==> src/rtl/i2c_slave_regfile.sv <==
// Byte-wide I2C register file slave for the on-chip frontend bus: a pointer byte
// selects a register, later bytes write or read successive registers with wrap.
module i2c_slave_regfile #(
  parameter logic [6:0] I2C_ADDRESS   = 7'h00,
  parameter int         PTR_BITS      = 3,
  parameter logic [7:0] DEFAULT_VALUE = 8'h00
) (
  input  logic                            clk,
  input  logic                            reset,
  output logic [1:0]                      i2c_interface_tx,
  input  logic [20:0]                     i2c_interface_rx,
  output logic [8*(2**PTR_BITS)-1:0]      reg_out,
  output logic                            write_strobe,
  output logic [PTR_BITS-1:0]             write_index
);

  localparam int NUM_REGS = 2**PTR_BITS;
  localparam logic [PTR_BITS-1:0] PTR_ONE = PTR_BITS'(1);

  typedef enum logic [1:0] {
    ST_IDLE,
    ST_EXPECT_PTR,
    ST_WRITE_DATA,
    ST_READ_DATA
  } state_t;

  logic       rx_stop;
  logic       rx_content;
  logic       content_strobe;
  logic [8:0] bit_count;
  logic [6:0] pkt_address;
  logic       pkt_read_wr;
  logic       pkt_addressed;

  assign {rx_stop, rx_content, content_strobe, bit_count,
          pkt_address, pkt_read_wr, pkt_addressed} = i2c_interface_rx;

  state_t              state_q, state_d;
  logic [PTR_BITS-1:0] ptr_q, ptr_d;
  logic [7:0]          shift_q, shift_d;
  logic [7:0]          regs_q [NUM_REGS];
  logic [7:0]          regs_d [NUM_REGS];
  logic                write_strobe_q, write_strobe_d;
  logic [PTR_BITS-1:0] write_index_q, write_index_d;
  logic                dev_addr_prev_q, dev_addr_prev_d;

  logic       dev_addressed;
  logic       addr_rise;
  logic       byte_done;
  logic [7:0] new_byte;
  logic       writing;
  logic       reading;
  logic [7:0] rd_byte;
  logic [2:0] bit_sel;
  logic       tx_content;
  logic       ack;

  always_comb begin
    dev_addressed   = pkt_addressed && (pkt_address == I2C_ADDRESS);
    addr_rise       = dev_addressed && !dev_addr_prev_q;
    byte_done       = content_strobe && (bit_count[2:0] == 3'd7);
    new_byte        = {shift_q[6:0], rx_content};
    dev_addr_prev_d = dev_addressed;

    state_d        = state_q;
    ptr_d          = ptr_q;
    shift_d        = shift_q;
    regs_d         = regs_q;
    write_strobe_d = 1'b0;
    write_index_d  = write_index_q;

    // Leaving the bus (stop, repeated start, other device) drops any partial byte.
    if (!dev_addressed || rx_stop) begin
      state_d = ST_IDLE;
      shift_d = '0;
    end else if (addr_rise) begin
      state_d = pkt_read_wr ? ST_READ_DATA : ST_EXPECT_PTR;
      shift_d = '0;
    end else begin
      unique case (state_q)
        ST_EXPECT_PTR: begin
          if (content_strobe) shift_d = new_byte;
          if (byte_done) begin
            ptr_d   = new_byte[PTR_BITS-1:0];
            state_d = ST_WRITE_DATA;
          end
        end
        ST_WRITE_DATA: begin
          if (content_strobe) shift_d = new_byte;
          if (byte_done) begin
            regs_d[ptr_q]  = new_byte;
            write_strobe_d = 1'b1;
            write_index_d  = ptr_q;
            ptr_d          = ptr_q + PTR_ONE;
          end
        end
        ST_READ_DATA: begin
          if (byte_done) ptr_d = ptr_q + PTR_ONE;
        end
        default: ;
      endcase
    end
  end

  // Outputs are gated by the transfer state so bits after a mid-transfer reset are ignored.
  always_comb begin
    writing    = dev_addressed && !pkt_read_wr &&
                 ((state_q == ST_EXPECT_PTR) || (state_q == ST_WRITE_DATA));
    reading    = dev_addressed && pkt_read_wr && (state_q == ST_READ_DATA);
    rd_byte    = regs_q[ptr_q];
    bit_sel    = 3'd7 - bit_count[2:0];
    tx_content = reading ? rd_byte[bit_sel] : 1'b1;
    ack        = writing || (reading && (bit_count == 9'd7));
  end

  always_ff @(posedge clk or posedge reset) begin
    if (reset) begin
      state_q         <= ST_IDLE;
      ptr_q           <= '0;
      shift_q         <= '0;
      regs_q          <= '{default: DEFAULT_VALUE};
      write_strobe_q  <= 1'b0;
      write_index_q   <= '0;
      // Held high so an address phase already in progress is not seen as a new one.
      dev_addr_prev_q <= 1'b1;
    end else begin
      state_q         <= state_d;
      ptr_q           <= ptr_d;
      shift_q         <= shift_d;
      regs_q          <= regs_d;
      write_strobe_q  <= write_strobe_d;
      write_index_q   <= write_index_d;
      dev_addr_prev_q <= dev_addr_prev_d;
    end
  end

  for (genvar n = 0; n < NUM_REGS; n++) begin : g_out
    assign reg_out[8*n +: 8] = regs_q[n];
  end

  assign i2c_interface_tx = {tx_content, ack};
  assign write_strobe     = write_strobe_q;
  assign write_index      = write_index_q;

endmodule
==> config.mk <==
export PLATFORM = asap7
export DESIGN_NAME = i2c_slave_regfile
export DESIGN_NICKNAME = d
export VERILOG_FILES = /design/src/rtl/i2c_slave_regfile.sv
export SDC_FILE = /design/constraint.sdc
export NUM_CORES = 1
export LEC_CHECK = 0
export BUFFER_PORTS_ARGS = -buffer_cell BUFx2_ASAP7_75t_R
export CAP_MARGIN = 20
export CORE_MARGIN = 1
export CORE_UTILIZATION = 55
export CORNER = TC
export CTS_CLUSTER_DIAMETER = 10
export DETAILED_ROUTE_END_ITERATION = 8
export GPL_ROUTABILITY_DRIVEN = 0
export GPL_TIMING_DRIVEN = 1
export PLACE_DENSITY = 0.87
export SLEW_MARGIN = 20
export SYNTH_ARGS = -nofsm -noshare
export SYNTH_HDL_FRONTEND = slang
export SYNTH_SLANG_ARGS = --single-unit
==> constraint.sdc <==
# times in ps, capacitances in fF
create_clock -name clk -period 500 [get_ports clk]
set_input_delay 75 -clock clk [delete_from_list [all_inputs] [get_ports clk]]
set_output_delay 75 -clock clk [all_outputs]
set_load 3 [all_outputs]
==> results of run 1 <==
## logic make-up (layout without fill, tap and decap cells)
logic type,count (synthesis),after routing
and+or+nand+nor,165,165
other,1,81
DFF,81,81
AOI/OAI and AO/OA,128,128
buffers and inverters,127,205
## worst max-delay path: cells and delay by family (launching register included)
kind	cells	cell delay, ps
and+or+nand+nor	4	131
buffers and inverters	2	81
AOI/OAI and AO/OA	2	65
DFF	1	62
## path summary, 6_finish.rpt
check                                   startpoint                 endpoint  slack [ps]  depth (start not counted)
hold reg to reg            reg_out[25]$_DFFE_PP0P_  reg_out[25]$_DFFE_PP0P_          71                          2
max in group asynchronous                    reset  reg_out[22]$_DFFE_PP0P_         335                          3
min in group asynchronous                    reset  reg_out[38]$_DFFE_PP0P_          50                          2
setup / recovery              ptr_q[0]$_DFFE_PP0P_      i2c_interface_tx[1]          10                          8
setup reg to reg            state_q[1]$_DFFE_PP0P_  reg_out[56]$_DFFE_PP0P_          68                          6
hold / removal                 i2c_interface_rx[1]   state_q[1]$_DFFE_PP0P_          47                          2
## registers in the layout (all words and copies together) (netlist names)
signal,count
dev_addr_prev_q,1
ptr_q,3
reg_out,64
shift_q,7
state_q,2
write_index,3
write_strobe,1
## area by class of cell
type / count / area (sq um)
Tie cell: 81 / 3.543
Multi-Input combinational cell: 293 / 28.87
Fill cell: 594 / 40.50
Sequential cell: 81 / 30.71
Inverter: 91 / 4.010
Tap cell: 80 / 2.333
Timing Repair Buffer: 100 / 7.523
Clock buffer: 14 / 1.487
## timing repair
item                       in CTS  in global routing
setup buffers                   0                  2
resized for setup               1                  0
hold buffers                    0                  0
setup endpoints to repair       1                  1
## layout by cell type (no fill, tap or decap)
cell,count
AO22x1,1
OAI21x1,2
AND4x1,6
BUFx2,95
BUFx6f,2
AO221x1,1
BUFx3,6
BUFx4,9
AOI221x1,1
AO21x1,15
INVx2,2
OA211x2,28
AOI21x1,1
OR3x1,8
NOR2x1,7
TIEHIx1,81
OA22x2,1
INVx1,89
OA21x2,73
AND2x2,19
AOI211x1,4
DFFASRHQNx1,81
OR5x1,8
NAND2x1,97
AND5x1,2
OR4x1,9
BUFx8,2
NOR3x1,1
AND3x1,8
OAI22x1,1
## cells in the mapped netlist
cell / count
AND3x1: 8
OA22x2: 1
AO221x1: 1
DFFASRHQNx1: 81
BUFx12f: 4
BUFx3: 7
OR5x1: 8
OR3x1: 8
AOI21x1: 1
OR4x1: 9
BUFx6f: 5
NOR2x1: 7
INVx1: 91
AOI221x1: 1
OAI21x1: 2
AO22x1: 1
BUFx2: 20
AO21x1: 15
OA211x2: 28
NOR3x1: 1
AND4x1: 6
OA21x2: 73
AND5x1: 2
TIEHIx1: 1
AND2x2: 19
AOI211x1: 4
NAND2x1: 97
OAI22x1: 1
## metal layers
metal	part of all wire (%)	track usage, %	vias to the layer above
M1	-	-	1852
M2	31	24.58	2743
M3	49	21.38	436
M4	16	4.595	71
M5	4.0	3.590	2
M6	0.066	0	0
M7	0	0	-
## power breakdown
group | switching [mW] | internal, mW | total (mW)
clock network | 0.0596 | 0.0515 | 0.111
registers | 0.0000575 | 0.154 | 0.154
logic | 0.0113 | 0.00356 | 0.0149
total | 0.0709 | 0.209 | 0.280
## metrics by stage
step / hold WS [ps] / area, sq um / instances / utilization, %
6_report: 47.36 / 78.47 / 740 / 65.96
5_1_grt: 44.65 / 78.47 / 740 / 65.96
4_1_cts: 46.42 / 78.24 / 738 / 65.76
3_5_place_dp: 70.49 / 76.73 / 724 / 64.50
3_3_place_gp: 70.45 / 76.73 / 724 / 64.50
2_1_floorplan: 68.33 / 70.95 / 582 / -
==> results.md, run 1 <==
| Item | Reported |
| --- | --- |
| Fraction of the mapped netlist area in compound gates | 20.54% |
| Synth-to-layout area growth | 16.34% |
| Critical Path Source Type | flip-flop |
| Number of vias after detailed routing | 5104 |
| Total length of routed M4 wires | 247 microns |
| M3 Routed Length | 736 microns |
| Wire length after detailed routing | 1512 microns |
| Ratio of cells with drive above 1 in the final layout | 35.91% |
| Number of unique standard cell types used by synthesis | 28 |
| Worst slack after detailed placement | 33.73 ps |
| Worst slew margin | 39.41% |
| Count of nets left with antenna violations after detail routing | 0 |
| Count of nets after finishing | 680 |
| Drt drc | 0 |
| Leading post-synthesis cells by cell area | DFFASRHQNx1 46%, NAND2x1 13%, OA21x2 11%, INVx1 5.9%, OA211x2 4.8% |
| Clock root buffer | BUFx4 |
| Xor/xnor cell area share of the yosys netlist | 0% |
| Clock H-tree levels | 3 |
| GRT Util Overall | 10.97% |
| Gate count after technology mapping | 502 |
| Data arrival, critical path | 415 ps |
| Worst-case vdd ir drop | 0.001867 V |
| Number of vias per cell | 6.897 |
| Top cell type's share of synthesized area | 45.53% |
| Number of CTS-inserted buffers | 9 |
| Max Fclk | 2.040 GHz |
| Cell area power density | 3570 mW/mm^2 |
| Sum of net half-perimeters after detailed placement | 1131 microns |
| Core region area | 119.0 sq um |
| Final global-route overflow total | 0 |
| Total Power Consumption | 0.2801 mW |
| Setup violation total in the final timing report | 0 |
| Post-synthesis cell area | 67.45 sq um |
| Fin. Hold Viols | 0 |
| Full die area | 170.9 sq um |
| Crit-path max FO | 34 |
| Number of violations of the max-capacitance limit | 0 |
| Fraction of the mapped netlist area in adder cells | 0% |
| Chain of cells forming the critical path | BUFx3 -> NAND2x1 -> OA211x2 -> AO21x1 -> OR5x1 -> AND5x1 -> OR4x1 -> BUFx2 |
| Maximum number of pins on one net before global-route repair | 44 |
| Detailed-routing wirelength on M2 | 466 microns |
| Wire length of the first global-routing pass | 2317 microns |
| Sinks on Clock Net | 81 |
| Count of final max-slew check failures | 0 |
| Total negative slack for setup checks | 0 ps |
| Clock tree from TritonCTS | done |
| Synthesized area per cell | 0.1344 sq um |
| Worst stage delay on the critical path | 63 ps |
| Post-synthesis share of cell area spent on and, or, nand and nor gates | 22.27% |
| Number of register bits inferred by synthesis | 81 |
| Overall die height | 13.07 microns |
| Drt pass-1 iters | 4 |
| Maximum buffer depth of the clock tree | 2 |
| Kind of end point of the critical path | output port |
| Vias in the first global route | 4625 |
| Routed WL per cell | 2.043 microns |
| Number of buffers added on ports | 92 |
| Largest family of logic cells by synthesized area | simple AND/OR/NAND/NOR gates |
| Starting density of the core | 56.69% |
| Setup repair after global routing missed its margin | no |
| Antenna diodes | 0 |
| Crit Path Category | reg -> out |
| Horiz. Die Dim | 13.07 microns |
| FP Rows | 40 |
| Type of the tightest min-delay check | in -> reg |
| Final clock period utilization by the worst path | 98.02% |
| Leakage Power | 73.88 nW |
| Boundary pin count | 93 |
| Pin slew with the least headroom to its limit | 193.9 ps |
| Clock transition at path regs | 21 ps |
| Starting DRC count in detailed routing | 133 |
| Post-layout worst setup margin | 9.909 ps |
| Cell type of the slowest stage on the worst timing path | DFFASRHQNx1 |
| Most area-hungry cell type in the Yosys netlist | DFFASRHQNx1 |
| Status | completed |
| Clock network latency to the later pin of the worst-skew pair | 63 ps |
| Portion of the post-synthesis area used by sequential elements | 45.53% |
| Warning count from the yosys run | 1 |
| Required @ worst endpoint | 425 ps |
| Clock tree skew after final layout | 4.285 ps |
| Minimum clock period after layout | 490.1 ps |
No activity file was read; power rests on OpenSTA's default activity.
==> run 2: changes to the inputs <==
--- a/config.mk
+++ b/config.mk
@@ -14,6 +14,7 @@
 export DETAILED_ROUTE_END_ITERATION = 8
 export GPL_ROUTABILITY_DRIVEN = 0
 export GPL_TIMING_DRIVEN = 1
+export MAX_ROUTING_LAYER = M5
 export PLACE_DENSITY = 0.87
 export SLEW_MARGIN = 20
 export SYNTH_ARGS = -nofsm -noshare
==> results.md, run 2 (synthesized netlist as in run 1, its figures left out) <==
| Item | Reported | Delta |
| --- | --- | --- |
| Status | completed |  |
| Fill cell instance count of the final layout | 615 | +3.5% |
| Most common cell after layout, fill and taps aside | NAND2x1 |  |
| Clock network latency to the later pin of the worst-skew pair | 65 ps | about the same |
| Number of violations of the max-capacitance limit | 0 | unchanged |
| Post-layout worst setup margin | 9.657 ps | -0.2519 ps |
| Maximum buffer depth of the clock tree | 2 | unchanged |
| Count of nets left with antenna violations after detail routing | 0 | unchanged |
| Count of final max-slew check failures | 0 | unchanged |
| Sum of net half-perimeters after detailed placement | 1136 microns | +0.43% |
| Synth-to-layout area growth | 16.34% | unchanged |
| Wire length after detailed routing | 1508 microns | -0.26% |
| Number of vias after detailed routing | 5020 | -1.6% |
| Final clock period utilization by the worst path | 98.07% | about the same |
| Starting DRC count in detailed routing | 145 | +9.0% |
| Count of nets after finishing | 680 | unchanged |
| Data arrival, critical path | 415 ps | about the same |
| Leading cell types in the layout, fill and taps excluded | 97 x NAND2x1, 95 x BUFx2, 89 x INVx1 |  |
| Ratio of cells with drive above 1 in the final layout | 35.91% | unchanged |
| Crit Path Category | reg -> out |  |
| Chain of cells forming the critical path | BUFx3 -> NAND2x1 -> OA211x2 -> AO21x1 -> OR5x1 -> AND5x1 -> OR4x1 -> BUFx2 |  |
| Leakage Power | 73.88 nW | unchanged |
| Full die area | 170.9 sq um | unchanged |
| FP Rows | 40 | unchanged |
| Clock transition at path regs | 21 ps | about the same |
| Clock H-tree levels | 3 | unchanged |
| Crit-path max FO | 34 | unchanged |
| Horiz. Die Dim | 13.07 microns | unchanged |
| Wire length of the first global-routing pass | 2335 microns | +0.78% |
| Clock root buffer | BUFx4 |  |
| Max Fclk | 2.039 GHz | about the same |
| Multi-input gate area in the final layout | 28.87 sq um | unchanged |
| Core region area | 119.0 sq um | unchanged |
| Clock tree skew after final layout | 4.179 ps | -0.1057 ps |
| Boundary pin count | 93 | unchanged |
| Worst-case vdd ir drop | 0.001871 V | +0.24% |
| Drt pass-1 iters | 4 | unchanged |
| Minimum clock period after layout | 490.3 ps | +0.2519 ps |
| Critical Path Source Type | flip-flop |  |
| Antenna diodes | 0 | unchanged |
| Number of CTS-inserted buffers | 9 | unchanged |
| Total negative slack for setup checks | 0 ps | unchanged |
| Number of buffers added on ports | 92 | unchanged |
| Setup repair after global routing missed its margin | no |  |
| Type of the tightest min-delay check | in -> reg |  |
| Worst-case register-to-register setup slack | 70 ps | +2 ps |
| Worst stage delay on the critical path | 63 ps | about the same |
| Worst slew margin | 38.62% | -0.79 points |
| Total Power Consumption | 0.2805 mW | +0.14% |
| Maximum number of pins on one net before global-route repair | 44 | unchanged |
| Cell area power density | 3575 mW/mm^2 | +0.14% |
| Clock tree from TritonCTS | done |  |
| Final worst hold slack | 46.13 ps | -1.230 ps |
| Vias in the first global route | 4657 | +0.69% |
| Reg area | 30.71 sq um | unchanged |
| Number of vias per cell | 6.784 | -1.6% |
| Setup violation total in the final timing report | 0 | unchanged |
| Overall die height | 13.07 microns | unchanged |
| Fin. Hold Viols | 0 | unchanged |
| Kind of end point of the critical path | output port |  |
| Sinks on Clock Net | 81 | unchanged |
| Routed WL per cell | 2.038 microns | -0.26% |
| Cts-stage hold buffer count | 0 | unchanged |
| Worst slack after detailed placement | 30.77 ps | -2.961 ps |
| Pin slew with the least headroom to its limit | 196.4 ps | +2.521 ps |
| Cell type of the slowest stage on the worst timing path | DFFASRHQNx1 |  |
| Required @ worst endpoint | 425 ps | about the same |
| Drt drc | 0 | unchanged |
| GRT Util Overall | 14.36% | +3.4 points |
| Starting density of the core | 56.69% | unchanged |
| Largest register FFs | 64 | unchanged |
| Final global-route overflow total | 0 | unchanged |
==> run 2: critical path: cells and delay by family (launching register included) <==
| kind | cells | cell delay, ps |
|---|---|---|
| AO/OA/AOI/OAI | 2 | 65 |
| buffers and inverters | 2 | 81 |
| flip-flops | 1 | 63 |
| AND/OR/NAND/NOR | 4 | 130 |
==> run 2: timing repair <==
| item | in CTS | in global routing |
|---|---|---|
| setup endpoints to repair | 1 | 1 |
| resized for setup | 1 | 0 |
| setup buffers | 0 | 2 |
| hold endpoints to repair | 0 | 0 |
==> run 2: layout make-up <==
cell class	instances	share of cell area (%)
multi-input cells	293	36.79
well taps	80	2.973
flip-flops and latches	81	39.13
clock buffers	14	1.895
repair buffers	100	9.588
tie cells	81	4.515
inverters	91	5.110
==> run 2: layer usage <==
layer	wire length, microns	GRT usage, %	vias up
M7	0	-	-
M6	0	-	0
M5	63	3.270	0
M4	219	4.333	67
M3	724	21.44	425
M2	501	25.27	2676
M1	-	-	1852
==> run 2: stage by stage <==
stage | utilization, % | std cells | cell area [sq um]
finish | 65.96 | 740 | 78.47
global route | 65.96 | 740 | 78.47
CTS | 65.76 | 738 | 78.24
detailed placement | 64.50 | 724 | 76.73
global placement | 64.50 | 724 | 76.73
floorplan | - | 582 | 70.95
==> run 2: final timing paths <==
path                                               from  cells past startpoint                       to
worst max-delay path               ptr_q[0]$_DFFE_PP0P_                      8      i2c_interface_tx[1]
worst min-delay path                i2c_interface_rx[1]                      2   state_q[1]$_DFFE_PP0P_
worst max register to register   state_q[1]$_DFFE_PP0P_                      6  reg_out[56]$_DFFE_PP0P_
worst min register to register  reg_out[22]$_DFFE_PP0P_                      2  reg_out[22]$_DFFE_PP0P_
max in group asynchronous                         reset                      3  reg_out[17]$_DFFE_PP0P_
min in group asynchronous                         reset                      2  reg_out[36]$_DFFE_PP0P_
==> run 2: report_power, final <==
group / switching, mW / internal [mW]
Sequential: 0.0000572 / 0.154
Combinational: 0.0113 / 0.00357
Clock: 0.0600 / 0.0515
Total: 0.0713 / 0.209
==> run 3: changes to the inputs <==
--- a/config.mk
+++ b/config.mk
@@ -8,14 +8,14 @@
 export BUFFER_PORTS_ARGS = -buffer_cell BUFx2_ASAP7_75t_R
 export CAP_MARGIN = 20
 export CORE_MARGIN = 1
-export CORE_UTILIZATION = 55
+export CORE_UTILIZATION = 52
 export CORNER = TC
 export CTS_CLUSTER_DIAMETER = 10
 export DETAILED_ROUTE_END_ITERATION = 8
 export GPL_ROUTABILITY_DRIVEN = 0
 export GPL_TIMING_DRIVEN = 1
 export MAX_ROUTING_LAYER = M5
-export PLACE_DENSITY = 0.87
+export PLACE_DENSITY = 0.86
 export SLEW_MARGIN = 20
 export SYNTH_ARGS = -nofsm -noshare
 export SYNTH_HDL_FRONTEND = slang
==> constraint.sdc (replaced) <==
# times in ps, capacitances in fF
create_clock -name clk -period 430 [get_ports clk]
set_input_delay 64.5 -clock clk [delete_from_list [all_inputs] [get_ports clk]]
set_output_delay 64.5 -clock clk [all_outputs]
set_load 3 [all_outputs]
==> results.md, run 3 (synthesized netlist as in run 1, its figures left out) <==
| Item | Reported | Delta |
| --- | --- | --- |
| Status | finished, violations left |  |
| Violated checks | negative setup slack |  |
| Count of nets after finishing | 703 | +3.4% |
| Crit-path max FO | 6 | -82% |
| Required @ worst endpoint | 366 ps | -59 ps |
| Final global-route overflow total | 0 | unchanged |
| Synth-to-layout area growth | 20.08% |  |
| Worst setup startpoint | ptr_q[0]$_DFFE_PP0P_ |  |
| Number of vias after detailed routing | 5313 | +5.8% |
| Total Power Consumption | 0.3368 mW | +20% |
| Overall die height | 13.39 microns | +2.4% |
| Internal power of the cells | 0.2463 mW | +18% |
| Drt drc | 0 | unchanged |
| Leading cell types in the layout, fill and taps excluded | 96 x NAND2x1, 92 x BUFx2, 89 x INVx1 |  |
| Ratio of cells with drive above 1 in the final layout | 38.39% | +2.5 points |
| Wire length of the first global-routing pass | 2517 microns | +7.8% |
| Number of cells on the worst reg-to-reg path | 6 | unchanged |
| GRT Util Overall | 14.69% | +0.32 points |
| Horiz. Die Dim | 13.39 microns | +2.4% |
| Data arrival, critical path | 391 ps | -24 ps |
| Switching fraction of total power | 26.86% | +1.4 points |
| Setup repair after global routing missed its margin | yes |  |
| Antenna diodes | 0 | unchanged |
| Leakage Power | 79.39 nW | +7.5% |
| Number of CTS-inserted buffers | 9 | unchanged |
| Number of violations of the max-capacitance limit | 0 | unchanged |
| Starting DRC count in detailed routing | 162 | +12% |
| Clock transition at path regs | 25 ps | +4 ps |
| Boundary pin count | 93 | unchanged |
| Maximum buffer depth of the clock tree | 2 | unchanged |
| Final clock period utilization by the worst path | 106.0% |  |
| Routed WL per cell | 2.129 microns | +4.5% |
| Type of the tightest min-delay check | in -> async |  |
| Combinational share of power | 5.3% | about the same |
| Instance count after placement with tap cells included | 742 | +2.5% |
| Number of buffers added on ports | 92 | unchanged |
| R2r startpoint | state_q[1]$_DFFE_PP0P_ |  |
| Final worst hold slack | 23.27 ps | -22.85 ps |
| Worst slew margin | 53.25% | +15 points |
| Largest register FFs | 64 | unchanged |
| Clock H-tree levels | 3 | unchanged |
| Clock tree from TritonCTS | done |  |
| Share of power burned in registers | 53.1% | -1.8 points |
| Clock network fraction of total power | 41.6% | +1.8 points |
| Sum of net half-perimeters after detailed placement | 1198 microns | +5.4% |
| Count of final max-slew check failures | 0 | unchanged |
| Fin. Hold Viols | 0 | unchanged |
| Cts-stage hold buffer count | 0 | unchanged |
| Switching power summed over all nets | 0.09045 mW | +27% |
| Clock tree skew after final layout | 5.507 ps | +1.327 ps |
| Count of nets left with antenna violations after detail routing | 0 | unchanged |
| FP Rows | 41 | +2.5% |
| Cell Count, Final, Fillers Out | 767 | +3.6% |
| Clock network latency to the later pin of the worst-skew pair | 66 ps | about the same |
| Setup violation total in the final timing report | 1 | +1 |
| Full die area | 179.2 sq um | +4.9% |
| Starting density of the core | 53.73% | -3.0 points |
| Maximum number of pins on one net before global-route repair | 39 | -11% |
| Sinks on Clock Net | 81 | unchanged |
| Crit Path Category | reg -> out |  |
| Cell area power density | 4159 mW/mm^2 | +16% |
| Number of vias per cell | 6.927 | +2.1% |
| Worst-case vdd ir drop | 0.001572 V | -16% |
| Minimum clock period after layout | 456.0 ps |  |
| Max Fclk | 2.193 GHz |  |
| Pin slew with the least headroom to its limit | 149.6 ps | -46.80 ps |
| Clock root buffer | BUFx4 |  |
| Final Core Density | 64.52% | -1.4 points |
| Kind of end point of the critical path | output port |  |
| Post-layout worst setup margin | -25.97 ps | -35.63 ps |
| Vias in the first global route | 4850 | +4.1% |
| Drt pass-1 iters | 4 | unchanged |
| Wire length after detailed routing | 1633 microns | +8.3% |
| Critical Path Source Type | flip-flop |  |
| Most common cell after layout, fill and taps aside | NAND2x1 |  |
| Core region area | 125.5 sq um | +5.5% |
[run 3: cell types whose count changed in the layout (fill, tap and decap cells not counted)]
cell     change
BUFx10       +3
NAND2x1      -1
BUFx3       +20
NAND2x2      +1
BUFx8        -2
BUFx6f       -1
BUFx2        -3
BUFx4f       +4
INVx3        +4
[run 3: final timing paths]
check,end,slack (ps)
worst max-delay path,i2c_interface_tx[1],-26
worst min-delay path,reg_out[59]$_DFFE_PP0P_,23
worst max register to register,reg_out[5]$_DFFE_PP0P_,68
worst min register to register,reg_out[61]$_DFFE_PP0P_,70
max in group asynchronous,reg_out[29]$_DFFE_PP0P_,300
min in group clk,state_q[1]$_DFFE_PP0P_,35
[run 3: final cells by class]
| class | count | area [sq um] |
|---|---|---|
| tap | 82 | 2.391 |
| inverter | 91 | 4.010 |
| timing repair buffer | 123 | 9.725 |
| fill | 660 | 44.54 |
| clock buffer | 12 | 1.400 |
| tie | 81 | 3.543 |
| multi-input combinational | 293 | 28.93 |
| clock inverter | 4 | 0.2916 |
| sequential | 81 | 30.71 |
[run 3: metrics by stage]
stage | setup slack, ps | area [sq um] | TNS (ps)
finish | -25.97 | 80.99 | -25.97
global route | -33.21 | 80.99 | -33.21
CTS | -19.48 | 80.99 | -19.48
detailed placement | 26.83 | 78.25 | 0
global placement | 33.79 | 78.25 | 0
floorplan | 45.94 | 70.95 | 0
[run 3: what timing repair did]
| action | 4_1_cts | 5_1_grt |
|---|---|---|
| gates resized for setup | 8 | 0 |
| setup buffers | 7 | 0 |
| pin swaps | 6 | 0 |
| cloned | 2 | 0 |
| endpoints found under the setup margin | 1 | 1 |
[run 3: power by group through the flow]
stage	registers (mW)	clock network, mW	logic, mW
final	0.179	0.140	0.0178
after global routing	0.179	0.148	0.0190
after CTS	0.179	0.140	0.0173
after detailed placement	0.185	0	0.0173
after global placement	0.185	0	0.0170
after floorplan	0.186	0	0.0111
[run 3: critical path: stages, from the launching register on]
cell         delay [ps]
DFFASRHQNx1          83
BUFx10               37
BUFx4f               21
NAND2x1               8
OA211x2              39
OR5x1                48
AND4x1               20
OR4x1                41
BUFx3                25
[run 3: routing by layer]
metal / GRT usage [%] / routed length, microns
M4: 3.790 / 233
M7: - / 0
M6: - / 0
M2: 25.79 / 540
M5: 3.819 / 67
M3: 21.98 / 792
